==> src/rtl/seg_pkg.sv <==
// Shared segment constants, the hex-to-segment table and the decode helper.
// Latency: none (definitions only).
// Backpressure: none.
package seg_pkg;

  // All segments and the decimal point dark, in active-low form {dp,g,f,e,d,c,b,a}.
  localparam logic [7:0] SEG_OFF = 8'hFF;

  // Active-low glyphs 0..F with the decimal point off.
  localparam logic [7:0] HEX_SEG [16] = '{
    8'hC0, 8'hF9, 8'hA4, 8'hB0, 8'h99, 8'h92, 8'h82, 8'hF8,
    8'h80, 8'h90, 8'h88, 8'h83, 8'hC6, 8'hA1, 8'h86, 8'h8E
  };

  // Glyph lookup plus decimal point; act_low=0 returns the active-high pattern.
  function automatic logic [7:0] seg_decode(input logic [3:0] nibble,
                                            input logic       dp,
                                            input logic       act_low);
    logic [7:0] pat;
    pat = HEX_SEG[nibble];
    if (dp) pat[7] = 1'b0;
    return act_low ? pat : ~pat;
  endfunction

endpackage

==> src/rtl/seg_hex_decoder.sv <==
// Nibble + decimal point to 8-bit segment pattern, with optional glyph blanking.
// Latency: combinational.
// Backpressure: none.
module seg_hex_decoder
  import seg_pkg::*;
#(
  parameter int ACT_LOW = 1
) (
  input  logic [3:0] nibble,
  input  logic       dp,
  input  logic       blank,
  output logic [7:0] seg
);

  logic [7:0] pat_low;

  // Build the active-low pattern, drop the glyph when blanked (dp kept), then fix polarity.
  always_comb begin
    pat_low = seg_decode(nibble, dp, 1'b1);
    if (blank) pat_low[6:0] = SEG_OFF[6:0];
    seg = (ACT_LOW != 0) ? pat_low : ~pat_low;
  end

endmodule

==> src/rtl/seg_scan_ctrl.sv <==
// Multiplexed seven-segment scanner with frame-synchronous update, LZ blanking and guard interval.
// Latency: o_sel/o_seg registered one cycle after div_cnt/cur_digit; new data shown from next frame.
// Backpressure: none; define SEG_SCAN_DIM_EN to add the brightness input and PWM dimming.
module seg_scan_ctrl
  import seg_pkg::*;
#(
  parameter int DIGITS      = 8,
  parameter int SCAN_DIV    = 100000,
  parameter int GUARD       = 2,
  parameter int SEG_ACT_LOW = 1,
  parameter int SEL_ACT_LOW = 1
) (
  input  logic                                         clk_in,
  input  logic                                         reset,
  input  logic                                         en,
`ifdef SEG_SCAN_DIM_EN
  input  logic [3:0]                                   brightness,
`endif
  input  logic                                         load,
  input  logic [4*DIGITS-1:0]                          data_in,
  input  logic [DIGITS-1:0]                            dp_in,
  input  logic                                         blank_lz,
  output logic [7:0]                                   o_seg,
  output logic [DIGITS-1:0]                            o_sel,
  output logic                                         frame_done,
  output logic [((DIGITS > 1) ? $clog2(DIGITS) : 1)-1:0] cur_digit
);

  localparam int CW = (DIGITS > 1) ? $clog2(DIGITS) : 1;
  localparam int DW = $clog2(SCAN_DIV);
  localparam logic [DW-1:0]     DIV_LAST = DW'(SCAN_DIV - 1);
  localparam logic [CW-1:0]     DIG_LAST = CW'(DIGITS - 1);
  localparam logic [7:0]        SEG_DARK = (SEG_ACT_LOW != 0) ? SEG_OFF : ~SEG_OFF;
  localparam logic [DIGITS-1:0] SEL_DARK = (SEL_ACT_LOW != 0) ? {DIGITS{1'b1}} : {DIGITS{1'b0}};

  logic [DW-1:0]       div_cnt;
  logic                slot_end, frame_end;
  logic [4*DIGITS-1:0] pend_data, act_data;
  logic [DIGITS-1:0]   pend_dp, act_dp;
  logic [DIGITS-1:0]   lz_mask, sel_hot;
  logic                zero_run;
  logic [3:0]          mux_nib;
  logic                mux_dp, mux_blank;
  logic [7:0]          dec_seg;
  logic                in_guard, pwm_on, lit;

  assign slot_end   = (div_cnt == DIV_LAST);
  assign frame_end  = slot_end && (cur_digit == DIG_LAST);
  assign frame_done = frame_end;

  // Slot divider and digit pointer; the pointer steps once per slot and wraps at the last digit.
  always_ff @(posedge clk_in) begin
    if (!reset) begin
      div_cnt   <= '0;
      cur_digit <= '0;
    end else if (slot_end) begin
      div_cnt   <= '0;
      cur_digit <= (cur_digit == DIG_LAST) ? '0 : cur_digit + CW'(1);
    end else begin
      div_cnt   <= div_cnt + DW'(1);
    end
  end

  // Pending captures every load; active only changes at the frame boundary (load there bypasses).
  always_ff @(posedge clk_in) begin
    if (!reset) begin
      pend_data <= '0;
      pend_dp   <= '0;
      act_data  <= '0;
      act_dp    <= '0;
    end else begin
      if (load) begin
        pend_data <= data_in;
        pend_dp   <= dp_in;
      end
      if (frame_end) begin
        act_data <= load ? data_in : pend_data;
        act_dp   <= load ? dp_in   : pend_dp;
      end
    end
  end

  // Digit i is a leading zero when it and every digit above it are zero; digit 0 never is.
  always_comb begin
    lz_mask  = '0;
    zero_run = 1'b1;
    for (int i = DIGITS - 1; i >= 1; i--) begin
      zero_run   = zero_run && (act_data[4*i +: 4] == 4'h0);
      lz_mask[i] = zero_run;
    end
  end

  // Select the scanned digit's nibble, dp and blanking, plus its one-hot select.
  always_comb begin
    mux_nib   = '0;
    mux_dp    = 1'b0;
    mux_blank = 1'b0;
    sel_hot   = '0;
    for (int i = 0; i < DIGITS; i++) begin
      if (cur_digit == CW'(i)) begin
        mux_nib    = act_data[4*i +: 4];
        mux_dp     = act_dp[i];
        mux_blank  = blank_lz && lz_mask[i];
        sel_hot[i] = 1'b1;
      end
    end
  end

  seg_hex_decoder #(.ACT_LOW(SEG_ACT_LOW)) u_dec (
    .nibble (mux_nib),
    .dp     (mux_dp),
    .blank  (mux_blank),
    .seg    (dec_seg)
  );

`ifdef SEG_SCAN_DIM_EN
  logic [3:0] pwm_cnt, bright_q;

  // Free-running PWM phase; brightness only changes at frame boundaries to avoid mid-frame steps.
  always_ff @(posedge clk_in) begin
    if (!reset) begin
      pwm_cnt  <= 4'd0;
      bright_q <= 4'd0;
    end else begin
      pwm_cnt <= pwm_cnt + 4'd1;
      if (frame_end) bright_q <= brightness;
    end
  end

  assign pwm_on = (pwm_cnt < bright_q);
`else
  assign pwm_on = 1'b1;
`endif

  assign in_guard = (int'(div_cnt) < GUARD);
  assign lit      = en && !in_guard && pwm_on;

  // Registered drive stage: everything dark in reset, guard, disable or PWM-off phases.
  always_ff @(posedge clk_in) begin
    if (!reset) begin
      o_sel <= SEL_DARK;
      o_seg <= SEG_DARK;
    end else if (lit) begin
      o_sel <= (SEL_ACT_LOW != 0) ? ~sel_hot : sel_hot;
      o_seg <= dec_seg;
    end else begin
      o_sel <= SEL_DARK;
      o_seg <= SEG_DARK;
    end
  end

endmodule

==> config.mk <==
export PLATFORM = asap7
export DESIGN_NAME = seg_scan_ctrl
export DESIGN_NICKNAME = d
export VERILOG_FILES = /design/src/rtl/seg_pkg.sv /design/src/rtl/seg_hex_decoder.sv /design/src/rtl/seg_scan_ctrl.sv
export SDC_FILE = /design/constraint.sdc
export NUM_CORES = 1
export LEC_CHECK = 0
export ABC_CLOCK_PERIOD_IN_PS = 350
export BUFFER_PORTS_ARGS = -buffer_cell BUFx2_ASAP7_75t_R
export CAP_MARGIN = 20
export CELL_PAD_IN_SITES_DETAIL_PLACEMENT = 1
export CELL_PAD_IN_SITES_GLOBAL_PLACEMENT = 2
export CORE_UTILIZATION = 39
export CORNER = BC
export DETAILED_ROUTE_END_ITERATION = 7
export PLACE_DENSITY_LB_ADDON = 0.1
export SLEW_MARGIN = 5
export SYNTH_ARGS = -nofsm -noshare
export SYNTH_HDL_FRONTEND = slang
export SYNTH_SLANG_ARGS = --single-unit
==> constraint.sdc <==
# times in ps, capacitances in fF
create_clock -name clk_in -period 350 [get_ports clk_in]
set_input_delay 87.5 -clock clk_in [delete_from_list [all_inputs] [get_ports clk_in]]
set_output_delay 87.5 -clock clk_in [all_outputs]
set_load 5 [all_outputs]
Word level (Yosys, flattened, before mapping)
Memories as Yosys holds them, arrays and structs flattened.
Cells that the tools add are included.
Storage, ports and cells
  bits in latches: 0
  logic and storage cells: 90
  output and inout bits: 20
  input port bits: 45
  memories: 1
  ROM bits: 128
  flip-flop bits (word level): 116
  memory bits (writable): 0
Memories
  (no name shown): words 16, bits a word 8, rd ports 1, clocked after memory_dff 0, wr ports 0, RTL line seg_pkg.sv:20  | pat = HEX_SEG[nibble];
Cells by class
  reductions and logical operators: 27
  divide/modulo/power cells: 0
  $mul: 0
  muxes and demuxes: 37
  add/subtract/negate cells: 2
  order comparisons: 2
  shifts and indexed selects: 0
  bitwise gates (word level): 4
  equal/unequal tests: 8
Operator list (number)
  32-bit 2-to-1 mux: 1
  4-bit 2-to-1 mux: 8
  4-bit zero test: 7
  1-bit 2-to-1 mux: 24
  8-bit 2-to-1 mux: 3
  17-bit by 1-bit adder with 17-bit output, second input constant: 1
  17-bit equality test, second input constant: 1
  17-bit by 2-bit < comparator with 1-bit output, second input constant: 1
  1-bit logical AND: 15
  3-bit equality test, second input constant: 4
  8-bit inverter: 1
  3-bit by 2-bit equality test with 1-bit output, second input constant: 2
  5-bit greater-or-equal comparator, second input constant: 1
  4-bit inverter with 5-bit output: 1
  3-bit by 1-bit adder with 3-bit output, second input constant: 1
  3-bit by 1-bit equality test with 1-bit output, second input constant: 1
  3-bit zero test: 1
  3-bit 2-to-1 mux: 1
  3-bit OR reduction: 1
  1-bit inverter: 2
  2-bit AND reduction: 1
  2-bit OR reduction: 1
  1-bit zero test: 1

Depth between registers and ports, before layout
Gate-level depths: netlist (run 1).
  depth in word-level cells: 16
  depth in mapped cells: 9

Modules after synthesis
A second synthesis (run 1) with hierarchy kept.
Second synthesis, totals
  cells, all modules: 557
  area, all modules: 76.297 um^2
By module, submodules not included
  seg_scan_ctrl: instances 1, area each 72.419 um^2, cells an instance 517
  seg_hex_decoder: instances 1, area each 3.878 um^2, cells an instance 40

Least setup slack after synthesis (run 1)
Ideal clock, no wire load.
  kind: reg-to-reg
  from: reg div_cnt[1]
  to: reg div_cnt[15]
  cell stages (with the launch flop): 8
  library setup time: 15.0 ps
  data required time: 335.0 ps
  setup slack: 71.8 ps
  data arrival time: 263.2 ps
  cell sequence: DFFHQNx1 > OR5x2 > OR3x2 > OR3x2 > OR5x1 > OR3x2 > XOR2x2 > AND2x2
Between the ends
  word-level cells in the longest chain between the ends: 2
  elaborated cells between the ends (all ways): 3
  classes of those cells: 1 x add/sub; 1 x eq/ne; 1 x reduce/logical
Ends and longest elaborated chain
  start, declared: RTL line seg_scan_ctrl.sv:36  | logic [DW-1:0] div_cnt;
  start signal, assigned: RTL line seg_scan_ctrl.sv:60  | div_cnt <= div_cnt + DW'(1);
  parallel branches: the longest is 2 deep, another holds 17-bit by 1-bit adder with 17-bit output
Several ways; the timed one is not identified.
A chain may end at the register's enable or synchronous reset.

Final worst setup path (run 1)
  from: reg div_cnt[1]
  to: out frame_done
Between the ends
  word-level cells in the longest chain between the ends: 2
Ends and longest elaborated chain
  17-bit equality test: RTL line seg_scan_ctrl.sv:47  | assign slot_end = (div_cnt == DIV_LAST);
  1-bit logical AND: RTL line seg_scan_ctrl.sv:48  | assign frame_end = slot_end && (cur_digit == DIG_LAST);
  end, declared: RTL line seg_scan_ctrl.sv:25  | output logic frame_done,
No other way between the ends.

==> results.sh, run 1 <==
export IMPL_cts_htree_levels=4
export IMPL_critPathLaunchType="register"
export IMPL_final_hold_viol_count=0
export IMPL_postRouteWirelength_mm=1.50
export IMPL_synth_simple_gate_area_frac=0.295
export IMPL_finish_net_count=657
export IMPL_synthesis_nets=610
export IMPL_outcome="finished, final reports clean"
export IMPL_cts_repair_timing_setup_buffer_count=0
export IMPL_detailroute_via_count=4986
export IMPL_synth_comb_area_leader="simple AND/OR/NAND/NOR gates"
export IMPL_timing_critical_path_arrival_ps=244
export IMPL_worst_setup_path_end_kind="primary output"
export IMPL_fin_worst_skew_ps=3.50
export IMPL_drtAntennaViolNets=0
export IMPL_synth_top_cell_area_share=0.451
export IMPL_num_antenna_cells=0
export IMPL_async_flop_share=0
export IMPL_number_of_filler_cells_placed_in_the_layout=1197
export IMPL_syn_cell_area_um2=75.0
export IMPL_slew_headroom=0.531
export IMPL_design_die_area_um2=252
export IMPL_grt_pass1_wl_mm=2.40
export IMPL_m2_length_um=635
export IMPL_main_flop_type_after_synthesis="DFFHQNx1"
export IMPL_multiInputGateArea_um2=36.7
export IMPL_maximum_buffer_depth_of_the_clock_tree=2
export IMPL_cp_cell_sequence="OR5x2, OR4x1, NOR2x2, BUFx2"
export IMPL_drt_first_iter_violations=121
export IMPL_numCtsBuffers=17
export IMPL_critPathRequiredTime_ps=263
export IMPL_synth_lib_cells_used_distinct=36
export IMPL_report_final_slew_viol_count=0
export IMPL_gp_congestion=0.545
export IMPL_detailedRoute_firstPassIterationCount=4
export IMPL_hold_ws_ps=47.6
export IMPL_cts_tree="done"
export IMPL_core_area_um2=190
export IMPL_layout_cell_share_with_drive_strength_beyond_1=0.378
export IMPL_synthesized_area_divided_by_synthesized_cell_count_um2=0.133
export IMPL_wl_m4_um=92
export IMPL_top_cells_by_instance_count_after_synthesis="116 x DFFHQNx1, 59 x NAND2x1, 55 x AO21x1"
export IMPL_fin_setup_tns_ps=0
export IMPL_yosysWarnings=1
export IMPL_clkSlewWorstSetupHoldPaths_ps=10
export IMPL_grt_start_max_net_pins=89
export IMPL_cts_num_sinks=116
export IMPL_setup_repair_after_global_routing_missed_its_margin="false"
export IMPL_register_cell_area_after_layout_um2=33.8
export IMPL_grt_ovfl_total=0
export IMPL_die_height_um=15.9
export IMPL_synth_top_cells_by_area="DFFHQNx1 45%, NAND2x1 6.9%, OA211x2 6.7%"
export IMPL_worstSkewPairLatency_ps=61
export IMPL_dp_hpwl_mm=1.08
export IMPL_fin_cells=727
export IMPL_worstPathMaxFanout=8
export IMPL_floorplan_rows=51
export IMPL_max_cap_violations=0
export IMPL_globalRouteTotalUtil=0.0761
export IMPL_synth_compound_area_share=0.182
export IMPL_final_setup_viol_count=0
export IMPL_cpPeakStageDelay_ps=48
export IMPL_wl_m3_um=709
export IMPL_post_layout_min_period_ps=332
export IMPL_synth_top_area_cell="DFFHQNx1"
export IMPL_power_density_nw_per_um2=14800
export IMPL_ctsResizeCount=0
export IMPL_synth_sequential_area_ratio=0.451
export IMPL_postSynthRegisterBits=116
export IMPL_setup_worst_path_class="reg -> out"
export IMPL_wire_per_inst_um=2.06
export IMPL_die_x_um=15.9
export IMPL_post_synth_inst_count=565
export IMPL_floorplan_io_pins=65
export IMPL_initial_core_util=0.394
export IMPL_dp_cells=695
export IMPL_drc=0
export IMPL_worst_hold_path_type="reg -> reg"
export IMPL_timing_critical_path_slowest_stage_cell="OR5x2"
export IMPL_timing_critical_path_max_delay_family="simple AND/OR/NAND/NOR gates"
export IMPL_yosys_cell_count_top_type="DFFHQNx1"
export IMPL_vdd_ir_drop_worst_mv=3.49
export IMPL_portBuffers=64
export IMPL_final_min_period_over_clock_period=0.948
export IMPL_synth_xor_area_frac=0.0107
export IMPL_synth_adder_area_share=0.00175
export IMPL_critPathBufInv=1
export IMPL_maxClockFrequency_ghz=3.01
export IMPL_drt_vias_per_instance=6.86
export IMPL_first_global_vias=4929
export IMPL_cts_root_buf="BUFx4"
export IMPL_finalPower_mw=1.28
export IMPL_max_slew_worst_pin_slew_ps=150
export IMPL_p_leak_nw=57.8
export IMPL_area_growth_synth_to_final_pct=15.4
export IMPL_cts_hold_buffers_added=0
==> flip-flops by register name (all words and copies together), names as in the netlist <==
name       flops
pend_data     32
act_dp         8
o_sel          8
div_cnt       17
act_data      32
pend_dp        8
o_seg          8
cur_digit      3
==> where the power goes <==
group,internal (mW),switching [mW]
sequential,0.515,0.00637
clock,0.472,0.215
combinational,0.0369,0.0341
==> path summary, 6_finish.rpt <==
| path | start | to | slack, ps | cells after the start |
|---|---|---|---|---|
| setup / recovery | div_cnt[1] | frame_done | 18 | 4 |
| hold / removal | div_cnt[0] | div_cnt[0] | 48 | 1 |
| setup reg to reg | div_cnt[1] | div_cnt[15] | 67 | 7 |
| hold reg to reg | div_cnt[0] | div_cnt[0] | 48 | 1 |
==> cell families after synthesis <==
group	after synthesis
AO/OA/AOI/OAI	127
buffers and inverters	72
adder cells (fa/ha/maj)	1
flip-flops	116
XOR/XNOR	5
AND/OR/NAND/NOR	244
==> per-stage QoR <==
stage	util	setup WS (ps)	instance area, µm²
floorplan	-	71.8	75.0
global placement	0.422	65.4	80.4
detailed placement	0.422	62.8	80.4
CTS	0.454	6.86	86.5
global route	0.455	6.41	86.5
finish	0.455	18.0	86.5
==> cell type report <==
class,instances,share of cell area
inverter,27,0.0136
multi-input combinational,377,0.425
clock buffer,30,0.0692
sequential,116,0.391
clock inverter,2,0.00168
tap,102,0.0344
timing repair buffer,73,0.0657
==> metal layers <==
metal / up-vias / part of all wire / global-route usage
M1: 2034 / - / -
M2: 2711 / 0.42 / 0.171
M3: 179 / 0.47 / 0.147
M4: 62 / 0.061 / 0.0249
M5: 0 / 0.043 / 0.0301
M6: 0 / 0 / 0
M7: - / 0 / 0
==> placed cells by master (no fill, tap or decap), types with 10 or more instances in the layout <==
cell type	Yosys	layout
OR3x1	22	22
OR2x2	11	11
AND2x2	51	51
INVx1	27	27
BUFx2	45	64
NOR2x1	41	40
BUFx10	0	16
AO21x1	55	55
OA211x2	43	43
AND4x1	12	12
AND3x1	25	25
NAND2x1	59	59
OA21x2	10	10
DFFHQNx1	116	116
(Power assumes the default switching activity.)
==> run 2, diff against run 1 <==
ABC_CLOCK_PERIOD_IN_PS = 360   (was 350)
CELL_PAD_IN_SITES_DETAIL_PLACEMENT = default   (was 1)
CELL_PAD_IN_SITES_GLOBAL_PLACEMENT = default   (was 2)
CORE_UTILIZATION = 50   (was 39)
PLACE_DENSITY = 0.71   (was default)
PLACE_DENSITY_LB_ADDON = default   (was 0.1)
clock period = 360 ps   (was 350 ps; I/O delays follow)
==> run 2 against run 1 <==
Compared with the run above: first-iteration DRC count rose by 4.1%; combinational power fell by 3.2%; critical path type unchanged; global-route usage rose by 0.76 points; design area fell by 1.6%; die area fell by 19%; worst hold slack improved by 0.63 ps; final cell count fell by 1.9%; non-clock buffer count did not move; sequential cell count did not move.
==> results.sh, run 2 (synthesized netlist as in run 1, its figures left out) <==
export IMPL_net_sw_frac=0.209
export IMPL_setup_worst_path_class="reg -> out"
export IMPL_fin_worst_skew_ps=4.22
export IMPL_fin_setup_tns_ps=0
export IMPL_m2_usage=0.196
export IMPL_floorplan_io_pins=65
export IMPL_finish_net_count=657
export IMPL_globalRouteTotalUtil=0.0837
export IMPL_detailed_place_area_um2=79.9
export IMPL_num_antenna_cells=0
export IMPL_first_global_vias=4633
export IMPL_launch_point_of_the_critical_path="div_cnt[1]"
export IMPL_cp_cell_sequence="OR5x2, OR4x1, NOR2x1, BUFx2"
export IMPL_detailroute_via_count=4901
export IMPL_timing_critical_path_arrival_ps=251
export IMPL_relative_contribution_of_the_clock_network_to_total_power=0.502
export IMPL_grt_pass1_wl_mm=2.15
export IMPL_finish_instance_area_um2=85.2
export IMPL_numCtsBuffers=17
export IMPL_final_min_period_over_clock_period=0.947
export IMPL_worst_setup_path_end_kind="primary output"
export IMPL_mostFrequentLayoutCell="DFFHQNx1"
export IMPL_max_cap_violations=0
export IMPL_worstPathMaxFanout=8
export IMPL_drt_first_iter_violations=126
export IMPL_outcome="finished, final reports clean"
export IMPL_design_die_area_um2=203
export IMPL_drtAntennaViolNets=0
export IMPL_layout_cells_most_common_list="116 x DFFHQNx1, 66 x BUFx2, 59 x NAND2x1, 55 x AO21x1, 51 x AND2x2"
export IMPL_timing_critical_path_slowest_stage_cell="OR5x2"
export IMPL_maxClockFrequency_ghz=2.93
export IMPL_gp_congestion=0.566
export IMPL_netSwitchingPower_mw=0.242
export IMPL_cts_hold_buffers_added=0
export IMPL_max_slew_worst_pin_slew_ps=166
export IMPL_post_layout_min_period_ps=341
export IMPL_floorplan_rows=45
export IMPL_drc=0
export IMPL_dp_hpwl_um=917
export IMPL_worst_hold_path_type="reg -> reg"
export IMPL_critPathLaunchType="register"
export IMPL_p_comb_frac=0.059
export IMPL_ctsResizeCount=0
export IMPL_drt_vias_per_instance=6.87
export IMPL_postRouteWirelength_mm=1.29
export IMPL_largest_registers="act_data x32, pend_data x32, div_cnt x17"
export IMPL_grt_busiest_layer="M2"
export IMPL_p_leak_nw=56.8
export IMPL_grt_start_max_net_pins=89
export IMPL_cts_tree="done"
export IMPL_setup_repair_after_global_routing_missed_its_margin="false"
export IMPL_detailedRoute_firstPassIterationCount=4
export IMPL_final_setup_worst_slack_ps=19.1
export IMPL_maximum_buffer_depth_of_the_clock_tree=2
export IMPL_grt_ovfl_total=0
export IMPL_final_hold_viol_count=0
export IMPL_cpPeakStageDelay_ps=48
export IMPL_cellInternalPower_mw=0.914
export IMPL_initial_core_util=0.506
export IMPL_sequentialPowerShare=0.439
export IMPL_grt_util_m4=0.0353
export IMPL_vdd_ir_drop_worst_mv=3.92
export IMPL_dp_worst_setup_slack_ps=73.3
export IMPL_cts_repair_timing_setup_buffer_count=0
export IMPL_cts_root_buf="BUFx4"
export IMPL_portBuffers=64
export IMPL_r2r_start="div_cnt[1]"
export IMPL_core_area_um2=148
export IMPL_cts_num_sinks=116
export IMPL_critPathRequiredTime_ps=270
export IMPL_m3_capacity_usage_during_global_routing=0.150
export IMPL_number_of_filler_cells_placed_in_the_layout=732
export IMPL_die_height_um=14.2
export IMPL_area_growth_synth_to_final_pct=13.6
export IMPL_power_density_nw_per_um2=13600
export IMPL_die_x_um=14.2
export IMPL_slew_headroom=0.480
export IMPL_report_final_slew_viol_count=0
export IMPL_wire_per_inst_um=1.81
export IMPL_clkSlewWorstSetupHoldPaths_ps=10
export IMPL_layout_cell_share_with_drive_strength_beyond_1=0.374
export IMPL_cts_htree_levels=4
export IMPL_worstSkewPairLatency_ps=63
export IMPL_worst_hold_startpoint="div_cnt[0]"
export IMPL_final_setup_viol_count=0
-- run 2: layout make-up --
type                       instances  area, µm²  share of cell area
clock buffer                      24       4.77              0.0560
inverter                          27       1.18              0.0139
timing repair buffer              73       5.63              0.0661
multi-input combinational        377       36.7               0.431
clock inverter                     6      0.467             0.00548
sequential                       116       33.8               0.397
tap                               90       2.62              0.0308
-- run 2: through the flow --
step           hold slack [ps]  instances  power (mW)   util
2_1_floorplan             45.1        565       0.576      -
3_3_place_gp              46.2        683       0.589  0.539
3_5_place_dp              47.7        683       0.590  0.539
4_1_cts                   48.1        713        1.16  0.574
5_1_grt                   45.5        713        1.18  0.574
6_report                  48.3        713        1.16  0.574
-- run 2: per-layer routing --
metal  routed length, µm  vias up
M1                     -     2032
M2                   538     2582
M3                   589      237
M4                   113       50
M5                    52        0
M6                     0        0
M7                     0        -
-- run 2: worst paths after layout --
path,endpoint,slack [ps],cells past startpoint
max,frame_done,19,4
min,div_cnt[0],48,1
max reg2reg,div_cnt[15],74,7
min reg2reg,div_cnt[0],48,1
-- run 2: critical path, delay by kind of cell (launching register included) --
kind / cells / cell delay (ps)
buffers and inverters: 1 / 27
DFF: 1 / 47
and+or+nand+nor: 3 / 114
-- run 2: power by group through the flow --
| stage | Sequential (mW) | Combinational (mW) | Clock, mW |
|---|---|---|---|
| finish | 0.507 | 0.0687 | 0.580 |
| global route | 0.507 | 0.0725 | 0.604 |
| CTS | 0.508 | 0.0688 | 0.586 |
| detailed placement | 0.521 | 0.0683 | 0 |
| global placement | 0.521 | 0.0678 | 0 |
| floorplan | 0.521 | 0.0547 | 0 |
==> run 3, diff against run 2 <==
ABC_AREA = 1   (was default)
==> run 3 against run 2 <==
Compared with the run above: setup slack gained 29 ps; fmax grew 9.3%; die area grew 11%; largest power group unchanged; combinational power shrank 3.2%; critical path type unchanged; total power grew 11%; largest cell class unchanged; non-clock buffer count shrank 1; register-to-register slack lost 9 ps; global-route usage shrank 0.41 points; worst hold slack lost 0.86 ps.
==> results.sh, run 3 <==
export IMPL_max_cap_violations=0
export IMPL_layout_cells_most_common_list="128 x NOR2x1, 116 x DFFHQNx1, 64 x INVx1, 64 x BUFx2, 56 x AND3x1"
export IMPL_drtAntennaViolNets=0
export IMPL_vdd_ir_drop_worst_mv=4.03
export IMPL_cts_htree_levels=4
export IMPL_final_setup_viol_count=0
export IMPL_worstPathMaxFanout=4
export IMPL_drt_first_iter_violations=129
export IMPL_netSwitchingPower_mw=0.261
export IMPL_die_x_um=15.0
export IMPL_finalCoreUtilization=0.587
export IMPL_r2r_start="cur_digit[1]"
export IMPL_ctsResizeCount=0
export IMPL_main_flop_type_after_synthesis="DFFHQNx1"
export IMPL_die_height_um=15.0
export IMPL_synth_top_area_cell="DFFHQNx1"
export IMPL_rrSetupSlack_ps=65
export IMPL_cts_num_sinks=116
export IMPL_top_signal_layer_used="M5"
export IMPL_sequentialPowerShare=0.395
export IMPL_floorplan_rows=47
export IMPL_worst_setup_path_end_kind="primary output"
export IMPL_finish_net_count=776
export IMPL_p_comb_frac=0.052
export IMPL_wire_per_inst_um=1.69
export IMPL_floorplan_io_pins=65
export IMPL_worstSkewPairLatency_ps=62
export IMPL_post_layout_min_period_ps=312
export IMPL_cts_tree="done"
export IMPL_fin_cells=838
export IMPL_cts_root_buf="BUFx4"
export IMPL_core_area_um2=164
export IMPL_synth_top_cell_area_share=0.400
export IMPL_worstReg2RegEnd="act_data[6]"
export IMPL_area_growth_synth_to_final_pct=14.1
export IMPL_numCtsBuffers=17
export IMPL_post_synth_inst_count=676
export IMPL_max_slew_worst_pin_slew_ps=172
export IMPL_gp_congestion=0.566
export IMPL_layout_cell_share_with_drive_strength_beyond_1=0.306
export IMPL_drc=0
export IMPL_critPathCapture="frame_done"
export IMPL_launch_point_of_the_critical_path="div_cnt[15]"
export IMPL_setup_repair_after_global_routing_missed_its_margin="false"
export IMPL_wl_m4_um=102
export IMPL_initial_core_util=0.514
export IMPL_synth_top_cells_by_area="DFFHQNx1 40%, NOR2x1 13%, AND3x1 5.8%"
export IMPL_first_global_vias=5165
export IMPL_cellInternalPower_mw=1.02
export IMPL_fin_worst_skew_ps=4.44
export IMPL_portBuffers=64
export IMPL_critPathLaunchType="register"
export IMPL_design_die_area_um2=225
export IMPL_synthesized_area_divided_by_synthesized_cell_count_um2=0.125
export IMPL_drt_vias_per_instance=6.40
export IMPL_dp_hpwl_mm=1.05
export IMPL_clkSlewWorstSetupHoldPaths_ps=11
export IMPL_slew_headroom=0.462
export IMPL_report_final_slew_viol_count=0
export IMPL_num_antenna_cells=0
export IMPL_maxClockFrequency_ghz=3.21
export IMPL_outcome="finished, final reports clean"
export IMPL_cts_hold_buffers_added=0
export IMPL_power_density_nw_per_um2=13300
export IMPL_relative_contribution_of_the_clock_network_to_total_power=0.554
export IMPL_synth_sequential_area_ratio=0.400
export IMPL_async_flop_share=0
export IMPL_postRouteWirelength_mm=1.42
export IMPL_wl_m3_um=626
export IMPL_final_min_period_over_clock_period=0.866
export IMPL_detailedRoute_firstPassIterationCount=4
export IMPL_critPathRequiredTime_ps=270
export IMPL_postSynthRegisterBits=116
export IMPL_m2_length_um=636
export IMPL_synthesis_nets=721
export IMPL_p_leak_nw=63.2
export IMPL_worst_hold_path_type="reg -> reg"
export IMPL_timing_critical_path_arrival_ps=222
export IMPL_fin_setup_tns_ps=0
export IMPL_yosysWarnings=1
export IMPL_dp_cells=806
export IMPL_net_sw_frac=0.204
export IMPL_detailroute_via_count=5364
export IMPL_synth_lib_cells_used_distinct=32
export IMPL_grt_pass1_wl_mm=2.36
export IMPL_grt_start_max_net_pins=79
export IMPL_syn_cell_area_um2=84.6
export IMPL_setup_worst_path_class="reg -> out"
export IMPL_top_cells_by_instance_count_after_synthesis="128 x NOR2x1, 116 x DFFHQNx1, 64 x INVx1"
export IMPL_yosys_cell_count_top_type="NOR2x1"
export IMPL_grt_ovfl_total=0
export IMPL_mostFrequentLayoutCell="NOR2x1"
export IMPL_maximum_buffer_depth_of_the_clock_tree=2
export IMPL_largest_registers="act_data x32, pend_data x32, div_cnt x17"
export IMPL_rr_worst_depth=7
export IMPL_final_hold_viol_count=0
export IMPL_globalRouteTotalUtil=0.0796
export IMPL_cts_repair_timing_setup_buffer_count=0
-- run 3: cell type report --
type	count	area, µm²
well taps	94	2.74
fillers	861	67.9
inverters	71	3.37
clock inverters	6	0.481
repair buffers	72	5.48
clock buffers	26	6.05
multi-input cells	453	44.6
flip-flops and latches	116	33.8
-- run 3: per-stage QoR --
step / setup WS [ps] / power [mW] / instance area, µm² / hold slack [ps]
floorplan: 131 / 0.571 / 84.6 / 44.4
global placement: 74.0 / 0.586 / 90.0 / 45.9
detailed placement: 67.7 / 0.587 / 90.0 / 46.7
CTS: 47.7 / 1.29 / 96.5 / 47.5
global route: 40.9 / 1.31 / 96.5 / 48.8
finish: 48.2 / 1.28 / 96.5 / 47.4
-- run 3: how the worst min path moves through the flow --
| stage | cells after the start | slack [ps] | from | endpoint |
|---|---|---|---|---|
| finish | 2 | 47 | div_cnt[3] | div_cnt[3] |
| global route | 2 | 49 | div_cnt[10] | div_cnt[10] |
| CTS | 2 | 47 | div_cnt[10] | div_cnt[10] |
| detailed placement | 2 | 47 | div_cnt[4] | div_cnt[4] |
| global placement | 2 | 46 | div_cnt[10] | div_cnt[10] |
| floorplan | 2 | 44 | div_cnt[10] | div_cnt[10] |
-- run 3: power groups by stage --
stage | logic (mW) | registers [mW] | clock network [mW]
2_1_floorplan | 0.0518 | 0.520 | 0
3_3_place_gp | 0.0661 | 0.520 | 0
3_5_place_dp | 0.0667 | 0.520 | 0
4_1_cts | 0.0670 | 0.506 | 0.716
5_1_grt | 0.0699 | 0.506 | 0.733
6_report | 0.0665 | 0.506 | 0.709
-- run 3: cell families after synthesis --
group           count (synthesis)  share of synthesized area
compound gates                128                      0.159
xor+xnor                        3                    0.00586
simple gates                  322                      0.362
buf+inv                       107                     0.0734
flops                         116                      0.400
-- run 3: routing by layer --
metal / GRT usage / vias to the layer above
M7: 0 / -
M6: 0 / 0
M5: 0.0250 / 0
M4: 0.0339 / 41
M3: 0.141 / 215
M2: 0.193 / 2825
M1: - / 2283
-- run 3: worst max-delay path, cell delays in order (launching register included) --
cell	delay, ps
DFFHQNx1	44
INVx1	21
AND4x1	25
AND4x1	21
AND5x1	27
BUFx2	20
